[src/rtl/fetch_pkg.sv]
// Shared widths, reset constants and state encoding for the fetch stage.
package fetch_pkg;

   localparam int unsigned PC_W    = 8;
   localparam int unsigned INSTR_W = 16;
   localparam int unsigned CNT_W   = 16;

   localparam logic [INSTR_W-1:0] NOP_INSTR = 16'h0000;

   typedef enum logic [1:0] {
      BOOT = 2'd0,
      RUN  = 2'd1,
      STOP = 2'd2
   } fetch_state_t;

endpackage

[src/rtl/pc_counter.sv]
// Program counter register: async reset, load has priority over increment,
// wraps modulo 2^PC_W.
module pc_counter
   import fetch_pkg::*;
#(
   parameter logic [PC_W-1:0] RESET_PC = 8'h00
) (
   input  logic            clk,
   input  logic            rst,
   input  logic            inc,
   input  logic            load,
   input  logic [PC_W-1:0] load_val,
   output logic [PC_W-1:0] pc
);

   // PC update: reset, then redirect load, then sequential increment.
   always_ff @(posedge clk or posedge rst) begin
      if (rst)       pc <= RESET_PC;
      else if (load) pc <= load_val;
      else if (inc)  pc <= pc + PC_W'(1);
   end

endmodule

[src/rtl/fetch_unit.sv]
// Instruction-fetch stage: owns the PC, addresses an external combinational
// ROM and hands captured instructions to decode over a valid/ready handshake.
// Optional feature: define FETCH_COUNT_EN to enable the fetched-instruction
// counter; otherwise fetch_count is tied to zero.
module fetch_unit
   import fetch_pkg::*;
#(
   parameter logic [PC_W-1:0] RESET_PC = 8'h00
) (
   input  logic               clk,
   input  logic               rst,
   input  logic               fetch_en,
   output logic [PC_W-1:0]    pc_out,
   input  logic [INSTR_W-1:0] rom_data,
   output logic [INSTR_W-1:0] ir_out,
   output logic [PC_W-1:0]    ir_pc,
   output logic               ir_valid,
   input  logic               ir_ready,
   input  logic               redirect_valid,
   input  logic [PC_W-1:0]    redirect_pc,
   output logic [CNT_W-1:0]   fetch_count
);

   fetch_state_t state, state_nxt;
   logic         pc_load;
   logic         pc_inc;
   logic         ir_load;
   logic         ir_clr;

   pc_counter #(
      .RESET_PC (RESET_PC)
   ) u_pc (
      .clk      (clk),
      .rst      (rst),
      .inc      (pc_inc),
      .load     (pc_load),
      .load_val (redirect_pc),
      .pc       (pc_out)
   );

   // State register.
   always_ff @(posedge clk or posedge rst) begin
      if (rst) state <= BOOT;
      else     state <= state_nxt;
   end

   // Next state and datapath controls; redirect beats fetch_en beats advance.
   always_comb begin
      state_nxt = state;
      pc_load   = 1'b0;
      pc_inc    = 1'b0;
      ir_load   = 1'b0;
      ir_clr    = 1'b0;
      case (state)
         BOOT: begin
            pc_load   = redirect_valid;
            state_nxt = fetch_en ? RUN : STOP;
         end
         RUN, STOP: begin
            state_nxt = fetch_en ? RUN : STOP;
            if (redirect_valid) begin
               pc_load = 1'b1;
               ir_clr  = 1'b1;
            end else if (state == RUN && fetch_en && (!ir_valid || ir_ready)) begin
               ir_load = 1'b1;
               pc_inc  = 1'b1;
            end else if (ir_valid && ir_ready) begin
               ir_clr  = 1'b1;
            end
         end
         default: state_nxt = BOOT;
      endcase
   end

   // Instruction register capture and handshake completion.
   always_ff @(posedge clk or posedge rst) begin
      if (rst) begin
         ir_out   <= NOP_INSTR;
         ir_pc    <= '0;
         ir_valid <= 1'b0;
      end else if (ir_load) begin
         ir_out   <= rom_data;
         ir_pc    <= pc_out;
         ir_valid <= 1'b1;
      end else if (ir_clr) begin
         ir_valid <= 1'b0;
      end
   end

`ifdef FETCH_COUNT_EN
   logic [CNT_W-1:0] count_q;

   // Count every IR load; wraps naturally at 2^CNT_W.
   always_ff @(posedge clk or posedge rst) begin
      if (rst)          count_q <= '0;
      else if (ir_load) count_q <= count_q + CNT_W'(1);
   end

   assign fetch_count = count_q;
`else
   assign fetch_count = '0;
`endif

endmodule

[config.mk]
export PLATFORM = asap7
export DESIGN_NAME = fetch_unit
export DESIGN_NICKNAME = d
export VERILOG_FILES = /design/src/rtl/fetch_pkg.sv /design/src/rtl/pc_counter.sv /design/src/rtl/fetch_unit.sv
export SDC_FILE = /design/constraint.sdc
export NUM_CORES = 1
export LEC_CHECK = 0
export BUFFER_PORTS_ARGS = -buffer_cell BUFx2_ASAP7_75t_R
export CELL_PAD_IN_SITES_DETAIL_PLACEMENT = 1
export CELL_PAD_IN_SITES_GLOBAL_PLACEMENT = 1
export CORE_MARGIN = 1
export CORE_UTILIZATION = 38
export CORNER = BC
export DETAILED_ROUTE_END_ITERATION = 8
export PLACE_DENSITY_LB_ADDON = 0.1
export SETUP_SLACK_MARGIN = 2.0
export SYNTH_ARGS = -nofsm -noshare
export SYNTH_HDL_FRONTEND = slang
export SYNTH_HIERARCHICAL = 1
export SYNTH_MINIMUM_KEEP_SIZE = 0
export SYNTH_SLANG_ARGS = --single-unit
[constraint.sdc]
# times in ps, capacitances in fF
create_clock -name clk -period 305 [get_ports clk]
set_input_delay 45.75 -clock clk [delete_from_list [all_inputs] [get_ports clk]]
set_output_delay 45.75 -clock clk [all_outputs]
set_load 2 [all_outputs]
==> metrics.cfg, run 1 <==
[status]
outcome=finished clean

[timing]
final_max_slew_viol_count=0
holdWs_ps=15.5
setup_viol=0
max-slew-margin-rel=0.463
final.setup.tns_ps=0
min_period_over_period=0.808
fin_skew_ps=2.91
fin_ws_ps=58.6
tightest_slew_ps=172
fin_crit_ps=246
max_freq_mhz=4060
finalHoldViolCount=0
grt_setup_unrepaired=false

[worst_setup_path]
arrival_ps=283
r2r_slack_ps=59
start_kind=flop
endpoint_kind=flop
reg2reg_to=u_pc/pc[3]
worstPathRequired_ps=341
critPathKind=reg2reg
worst_r2r_path_depth=7
timing.rr.start=ir_valid
crit_fanout=29

[drt]
wl_m4_um=44
drtPass1Iterations=3
first_iter_violations=52
wl_um=504
wl_m2_um=189
dr.max_layer_used=M5
via_count=1734
ant_nets=0
drc=0
routed_via_density=5.03
m3WireLength_um=234
routedWlPerCell_um=1.46

[floorplan]
die_height_um=10.3
core_area_um2=66.5
ios=78
die_area_um2=106
die_w_um=10.3
fp-row-count=30
initial_core_util=0.392

[layout]
final_layout_size_suffix_gt1_frac=0.467
seqCellArea_um2=13.3
fin_area_um2=33.7
area_growth_pct=29.3
fillCellCount=525
multi_input_area_um2=8.97
fin_nets=313
antenna_cells=0

[clock_network]
holdBufCountCts=0
postCtsSetupRepairBufs=0
clk_path_buf_depth=2
cts_inserted_buffers=5
clkTransAtPathRegs_ps=24
cts_resized=0
htree_levels=2
worstSkewPairLatency_ps=37
cts_tree=built
root_buffer=BUFx2
clock-sinks=35

[grt]
grt_max_degree=30
grt_usage=0.0613
grt_pass1_vias=1887
gr-total-overflow=0
grt_pass1_wl_um=835

[hold_path]
hold_class=in2async

[synth]
syn_inst=188
synth_flop_cell=DFFASRHQNx1
synthMostInstantiatedCell=INVx1
yosys-top-cells-area=DFFASRHQNx1, OA21x2, OR2x2
syn-cell-area_um2=26.0
seq_area_frac_synth=0.510
ys_types=30
netlist.area_leader.share=0.510
syn_avg_cell_area_um2=0.139
ys_seq_elements=35
yosys_warnings=33
yosysTopAreaCell=DFFASRHQNx1
synthTopCellsByCount=INVx1, DFFASRHQNx1, OA21x2
async_flop_share=1.00

[job]
cap_violations=0

[pwr]
p_leak_nw=16.3
peakVddDrop_mv=3.33
power_density_nw_per_um2=16500

[placement]
globalplace.congestion=0.505
place_ws_ps=56.5
place_area_um2=32.6
hpwl_um=396
io_buffers=61

how the worst max path moves through the flow:
stage	startpoint	to	slack, ps	cells after the start
CTS	ir_valid	u_pc/pc[3]	62	7
detailed placement	ir_ready	u_pc/pc[3]	57	8
global route	ir_valid	u_pc/pc[3]	54	7
finish	ir_valid	u_pc/pc[3]	59	7
global placement	ir_ready	u_pc/pc[3]	59	8
floorplan	ir_valid	u_pc/pc[3]	63	8
critical path, cell delays in order (launching register included):
cell and delay (ps):
DFFASRHQNx1 52, NOR2x1 12, OR5x2 44, INVx4 22, INVx1 23, OR4x1 36
OR3x1 22, OA211x2 27
metrics by stage:
stage | instances | util | total power, mW
after floorplan | 236 | - | 0.358
after global placement | 337 | 0.490 | 0.415
after detailed placement | 337 | 0.490 | 0.416
after CTS | 345 | 0.506 | 0.561
after global routing | 345 | 0.506 | 0.576
final | 345 | 0.506 | 0.556
state kept, by name (all words and copies together), names as in the netlist:
register and cells:
ir_pc 8, state 2, ir_out 16, ir_valid 1, u_pc/pc 8
layout make-up:
class                   count  area share
flip-flops and latches     35       0.394
clock buffers               8      0.0316
multi-input cells          88       0.266
tie cells                  51      0.0663
well taps                  60      0.0520
inverters                  41      0.0550
repair buffers             62       0.135
placed cells by master (no fill, tap or decap), types with 4 or more instances in the layout:
master / n
TIEHIx1: 35
DFFASRHQNx1: 35
AO21x1: 8
BUFx2: 66
AND2x2: 4
TIELOx1: 16
OR2x4: 4
OA21x2: 27
INVx1: 39
OR2x2: 20
routing by layer:
metal	global-route usage	vias to the layer above
M1	-	696
M2	0.116	894
M3	0.122	99
M4	0.0311	45
M5	0.0331	0
M6	0	0
M7	0	-
cells by family (layout without fill, tap and decap cells):
kind of cell / count (synthesis) / count (layout) / synth area share
buffers and inverters: 62 / 111 / 0.141
xor gates and xnor gates: 4 / 4 / 0.0263
AOI/OAI and AO/OA: 41 / 41 / 0.161
and+or+nand+nor: 43 / 43 / 0.157
DFF: 35 / 35 / 0.510
other: 3 / 51 / 0.00504
power breakdown:
part | internal, mW | switching (mW) | total, mW | leakage, nW
logic | 0.0925 | 0.0904 | 0.183 | 11.2
registers | 0.209 | 0.0178 | 0.227 | 4.19
clock network | 0.0882 | 0.0585 | 0.147 | 0.902
No activity file was read; power rests on OpenSTA's default activity.
==> run 2: changes to the inputs <==
--- a/config.mk
+++ b/config.mk
@@ -5,6 +5,7 @@
 export SDC_FILE = /design/constraint.sdc
 export NUM_CORES = 1
 export LEC_CHECK = 0
+export ABC_AREA = 1
 export BUFFER_PORTS_ARGS = -buffer_cell BUFx2_ASAP7_75t_R
 export CELL_PAD_IN_SITES_DETAIL_PLACEMENT = 1
 export CELL_PAD_IN_SITES_GLOBAL_PLACEMENT = 1
==> constraint.sdc (replaced) <==
# times in ps, capacitances in fF
create_clock -name clk -period 204 [get_ports clk]
set_input_delay 30.6 -clock clk [delete_from_list [all_inputs] [get_ports clk]]
set_output_delay 30.6 -clock clk [all_outputs]
set_load 2 [all_outputs]
==> metrics.cfg, run 2 <==
[floorplan]
die_height_um=11.5  ; +12%
initial_core_util=0.394  ; +0.00269
fp-row-count=34  ; +13%
ios=78  ; unchanged
die_w_um=11.5  ; +12%
core_area_um2=86.3  ; +30%
die_area_um2=131  ; +24%

[clock_network]
clk_path_buf_depth=2  ; unchanged
postCtsSetupRepairBufs=0  ; unchanged
root_buffer=BUFx2
htree_levels=2  ; unchanged
cts_inserted_buffers=5  ; unchanged
clock-sinks=35  ; unchanged
cts_tree=built
clkTransAtPathRegs_ps=25  ; about the same
worstSkewPairLatency_ps=39  ; about the same

[layout]
multi_input_area_um2=16.0  ; +78%
area_growth_pct=22.3
mostFrequentLayoutCell=BUFx2
largest_reg_flops=16  ; unchanged
final_layout_size_suffix_gt1_frac=0.369  ; -0.0973
fin_cells=401  ; +16%
top_register=ir_out
seqCellArea_um2=13.3  ; unchanged
fillCellCount=601  ; +14%
largestRegisters=ir_out (16), ir_pc (8), u_pc/pc (8)
fin_area_um2=41.6  ; +24%
layout_common_cells=BUFx2, INVx1, DFFASRHQNx1, TIEHIx1, OAI21x1
antenna_cells=0  ; unchanged
fin_nets=361  ; +15%

[drt]
drc=0  ; unchanged
drtPass1Iterations=2  ; -1
routed_via_density=5.53  ; +10%
wl_um=670  ; +33%
via_count=2217  ; +28%
ant_nets=0  ; unchanged
first_iter_violations=74  ; +42%
routedWlPerCell_um=1.67  ; +14%

[timing]
min_period_over_period=0.887  ; +0.0793
max-slew-margin-rel=0.722  ; +0.259
holdWs_ps=1.81  ; -13.7 ps
finalHoldViolCount=0  ; unchanged
tightest_slew_ps=89.1  ; -82.9 ps
fin_skew_ps=2.96  ; +0.0501 ps
final.setup.tns_ps=0  ; unchanged
setup_viol=0  ; unchanged
final_max_slew_viol_count=0  ; unchanged
fin_crit_ps=181  ; -65.4 ps
max_freq_mhz=5520  ; +36%
grt_setup_unrepaired=false

[placement]
hpwl_um=506  ; +28%
io_buffers=61  ; unchanged
place_area_um2=40.6  ; +25%
dp.cells=391  ; +16%
globalplace.congestion=0.513  ; +1.6%

[worst_setup_path]
endpoint_kind=flop
crit_fanout=7  ; -76%
timing.rr.start=state[0]
r2r_slack_ps=23  ; -36 ps
arrival_ps=208  ; -75 ps
worstPathRequired_ps=231  ; -111 ps
critPathKind=reg2reg
slowest_delay_ps=49  ; -4 ps
cpMaxStageDelayCell=DFFASRHQNx1
cp_top_family=flip-flops
start_kind=flop
crit_buf_inv=3  ; +1
crit_chain=INVx2 -> NAND2x2 -> NOR2x2 -> NAND2x1 -> INVx1 -> INVx1 -> NOR2x2 -> OA21x2 -> AO21x2
reg2reg_to=u_pc/pc[5]
worst_r2r_path_depth=9  ; +2

[synth]
synthMostInstantiatedCell=INVx1
yosysTopAreaCell=DFFASRHQNx1
syn_avg_cell_area_um2=0.147  ; +5.9%
seq_area_frac_synth=0.390  ; -0.119
synth_flop_cell=DFFASRHQNx1
ys_types=26  ; -13%
ys_seq_elements=35  ; unchanged
syn-cell-area_um2=34.0  ; +31%
netlist.area_leader.share=0.390  ; -0.119
syn_inst=232  ; +23%
yosys_warnings=33  ; unchanged
yosys-top-cells-area=DFFASRHQNx1, NAND3x1, OAI21x1
async_flop_share=1.00  ; unchanged
synthTopCellsByCount=INVx1, DFFASRHQNx1, OAI21x1

[grt]
grt_max_degree=28  ; -6.7%
gr-total-overflow=0  ; unchanged
grt_usage=0.0648  ; +0.00345
grt_pass1_wl_mm=1.10  ; +31%
grt_pass1_vias=2288  ; +21%

[pwr]
pwr-share-clk=0.206  ; -0.058
power_switching_mw=0.342  ; +100%
intPower_mw=0.503  ; +29%
seqPwrFrac=0.374  ; -0.034
peakVddDrop_mv=3.41  ; +2.6%
swShare=0.405  ; +0.105
p_leak_nw=18.9  ; +16%
power_density_nw_per_um2=20300  ; +23%
p_comb_frac=0.420  ; +0.091

[job]
cap_violations=0  ; unchanged

[status]
outcome=finished clean

[hold_path]
hold_class=in2reg
hp-start=redirect_pc[4]
whs_endpoint=u_pc/pc[4]
worstHoldPathCells=3

## run 2: timing repair
| item | 4_1_cts | 5_1_grt |
|---|---|---|
| gates resized for setup | 0 | 0 |
| hold endpoints to repair | 8 | 1 |
| hold buffers | 1 | 1 |
## run 2: worst max-delay path by stage
stage              from    endpoint  slack [ps]  depth (start not counted)
4_1_cts        state[0]  u_pc/pc[5]          22                          9
3_5_place_dp   state[0]  u_pc/pc[5]          27                          9
5_1_grt        state[1]  u_pc/pc[5]          15                          8
2_1_floorplan  state[0]  u_pc/pc[5]           3                          9
6_report       state[0]  u_pc/pc[5]          23                          9
3_3_place_gp   state[0]  u_pc/pc[5]          29                          9
## run 2: metrics by stage
| step | power (mW) | setup slack, ps | util |
|---|---|---|---|
| global placement | 0.679 | 28.8 | 0.471 |
| floorplan | 0.594 | 3.36 | - |
| global route | 0.882 | 15.4 | 0.482 |
| finish | 0.844 | 23.0 | 0.482 |
| CTS | 0.855 | 22.3 | 0.481 |
| detailed placement | 0.682 | 27.1 | 0.471 |
## run 2: final cells by class
class / count / share of cell area
Inverter: 45 / 0.0491
Clock inverter: 1 / 0.00210
Timing Repair Buffer: 71 / 0.127
Sequential cell: 35 / 0.319
Tie cell: 51 / 0.0536
Multi-Input combinational cell: 123 / 0.384
Tap cell: 68 / 0.0477
Clock buffer: 7 / 0.0172
## run 2: logic make-up after synthesis
group	Yosys count	synth area share
other	3	0.00386
and+or+nand+nor	66	0.268
DFF	35	0.390
xor gates and xnor gates	3	0.0141
buffers and inverters	71	0.136
AOI/OAI and AO/OA	54	0.188
## run 2: tightest hold or removal path, cell delays in order
cell and delay [ps]:
BUFx2 11, AOI22x1 7, OAI21x1 6
## run 2: layer usage
layer,track usage,wire length [um]
M6,0,0
M5,0.0317,41
M3,0.125,320
M4,0.0207,42
M2,0.141,266
M7,0,0
## run 2: power by group through the flow
stage	Combinational, mW	Clock (mW)	Sequential [mW]
after floorplan	0.273	0	0.321
after global placement	0.356	0	0.323
after global routing	0.376	0.187	0.319
after CTS	0.360	0.178	0.317
after detailed placement	0.359	0	0.323
final	0.354	0.174	0.316
==> run 3: changes to the inputs <==
--- a/config.mk
+++ b/config.mk
@@ -5,12 +5,11 @@
 export SDC_FILE = /design/constraint.sdc
 export NUM_CORES = 1
 export LEC_CHECK = 0
-export ABC_AREA = 1
 export BUFFER_PORTS_ARGS = -buffer_cell BUFx2_ASAP7_75t_R
 export CELL_PAD_IN_SITES_DETAIL_PLACEMENT = 1
 export CELL_PAD_IN_SITES_GLOBAL_PLACEMENT = 1
 export CORE_MARGIN = 1
-export CORE_UTILIZATION = 38
+export CORE_UTILIZATION = 34
 export CORNER = BC
 export DETAILED_ROUTE_END_ITERATION = 8
 export PLACE_DENSITY_LB_ADDON = 0.1
==> metrics.cfg, run 3 (synthesis results as in run 1) <==
[status]
outcome=finished clean

[drt]
via_count=1832  ; -17%
first_iter_violations=11  ; -85%
drtPass1Iterations=3  ; +1
wl_um=527  ; -21%
routedWlPerCell_um=1.47  ; -12%
ant_nets=0  ; unchanged
routed_via_density=5.10  ; -7.7%
drc=0  ; unchanged

[layout]
antenna_cells=0  ; unchanged
mostFrequentLayoutCell=BUFx2
fillCellCount=566  ; -5.8%
final_layout_size_suffix_gt1_frac=0.488  ; +0.119
fin_nets=323  ; -11%
area_growth_pct=32.0
top_register=ir_out
layout_common_cells=BUFx2, INVx1, DFFASRHQNx1, TIEHIx1, OA21x2
largest_reg_flops=16  ; unchanged
seqCellArea_um2=13.3  ; unchanged
fin_area_um2=34.4  ; -17%
largestRegisters=ir_out (16), ir_pc (8), u_pc/pc (8)
fin_util=0.458  ; -0.0246
multi_input_area_um2=8.97  ; -44%

[job]
cap_violations=0  ; unchanged

[floorplan]
initial_core_util=0.347  ; -0.0477
die_w_um=10.8  ; -6.2%
ios=78  ; unchanged
fp-row-count=32  ; -5.9%
die_area_um2=116  ; -12%
die_height_um=10.8  ; -6.2%
core_area_um2=75.1  ; -13%

[grt]
grt_usage=0.0584  ; -0.00636
grt_pass1_wl_um=836  ; -24%
gr-total-overflow=0  ; unchanged
grt_pass1_vias=1907  ; -17%
grt_max_degree=29  ; +3.6%

[clock_network]
clock-sinks=35  ; unchanged
cts_inserted_buffers=5  ; unchanged
htree_levels=2  ; unchanged
clkTransAtPathRegs_ps=23  ; -3 ps
worstSkewPairLatency_ps=37  ; -2 ps
postCtsSetupRepairBufs=0  ; unchanged
cts_tree=built
root_buffer=BUFx2
clk_path_buf_depth=2  ; unchanged
cts_resized=0  ; unchanged

[timing]
finalHoldViolCount=0  ; unchanged
max_freq_mhz=5160  ; -6.5%
fin_skew_ps=2.71  ; -0.247 ps
tightest_slew_ps=67.0  ; -22.1 ps
min_period_over_period=0.949  ; +0.0621
grt_setup_unrepaired=false
setup_viol=0  ; unchanged
final_max_slew_viol_count=0  ; unchanged
fin_crit_ps=194  ; +12.7 ps
final.setup.tns_ps=0  ; unchanged
max-slew-margin-rel=0.791  ; +0.0689

[worst_setup_path]
endpoint_kind=flop
start_kind=flop
crit_chain=INVx1 -> OR5x2 -> INVx4 -> INVx5 -> OR4x1 -> OR3x1 -> OA211x2
critPathKind=reg2reg
slowest_delay_ps=45  ; -3 ps
cpMaxStageDelayCell=DFFASRHQNx1
arrival_ps=228  ; +20 ps
crit_fanout=5  ; -2
worstPathRequired_ps=238  ; +7 ps

[pwr]
peakVddDrop_mv=4.65  ; +36%
p_leak_nw=16.8  ; -11%
power_density_nw_per_um2=22700  ; +12%

[placement]
hpwl_um=400  ; -21%
globalplace.congestion=0.490  ; -4.5%
io_buffers=61  ; unchanged
place_area_um2=33.3  ; -18%

[hold_path]
hold_class=in2reg

==> run 3: cell count changes in the layout (fill, tap and decap cells not counted), sizes merged, moves of 4 or more <==
cell,change
AOI21,-4
NOR2,-7
OR2,+24
OAI21,-31
NAND3,-23
AO21,+5
NAND2,-30
INV,-5
OA21,+23
==> run 3: final cells by class <==
class	count	area share
tie	51	0.0649
inverter	41	0.0556
clock buffer	8	0.0216
timing repair buffer	72	0.157
sequential	35	0.386
tap	64	0.0543
multi-input combinational	88	0.261
==> run 3: worst paths after layout <==
check	startpoint	to	slack, ps	cells past startpoint
min in group asynchronous	rst	u_pc/pc[4]	13	3
setup / recovery	state[1]	u_pc/pc[3]	10	7
hold / removal	redirect_pc[3]	u_pc/pc[3]	11	2
setup reg to reg	state[1]	u_pc/pc[3]	10	7
max in group asynchronous	rst	ir_out[13]	158	4
hold reg to reg	ir_out[9]	ir_out[9]	49	2
==> run 3: timing repair <==
item | 4_1_cts | 5_1_grt
hold buffers | 0 | 5
endpoints found under the hold margin | 0 | 10
setup endpoints to repair | 0 | 1
==> run 3: per-stage QoR <==
step / cells / power, mW / setup slack (ps) / hold WS [ps]
after detailed placement: 346 / 0.627 / 5.23 / 43.2
final: 359 / 0.781 / 10.3 / 10.8
after global placement: 346 / 0.626 / 6.99 / 42.6
after CTS: 354 / 0.788 / 3.54 / 0.356
after global routing: 359 / 0.814 / 6.03 / 6.84
after floorplan: 236 / 0.536 / -24.2 / 27.9
==> run 3: worst max-delay path: cells and delay by family (launching register included) <==
| family | cells | cell delay, ps |
|---|---|---|
| flip-flops | 1 | 45 |
| buffers and inverters | 3 | 24 |
| AND/OR/NAND/NOR | 3 | 95 |
| AO/OA/AOI/OAI | 1 | 25 |
==> run 3: power breakdown <==
part	switching [mW]	total (mW)	internal, mW
sequential	0.0245	0.337	0.312
combinational	0.139	0.282	0.143
clock	0.0835	0.162	0.0784
total	0.247	0.781	0.534
==> run 3: layer usage <==
| layer | share of wire | vias to the layer above | routed length [um] | GRT usage |
|---|---|---|---|---|
| M1 | - | 717 | - | - |
| M2 | 0.37 | 979 | 197 | 0.115 |
| M3 | 0.44 | 90 | 231 | 0.109 |
| M4 | 0.11 | 46 | 56 | 0.0334 |
| M5 | 0.080 | 0 | 42 | 0.0328 |
| M6 | 0 | 0 | 0 | 0 |
| M7 | 0 | - | 0 | 0 |
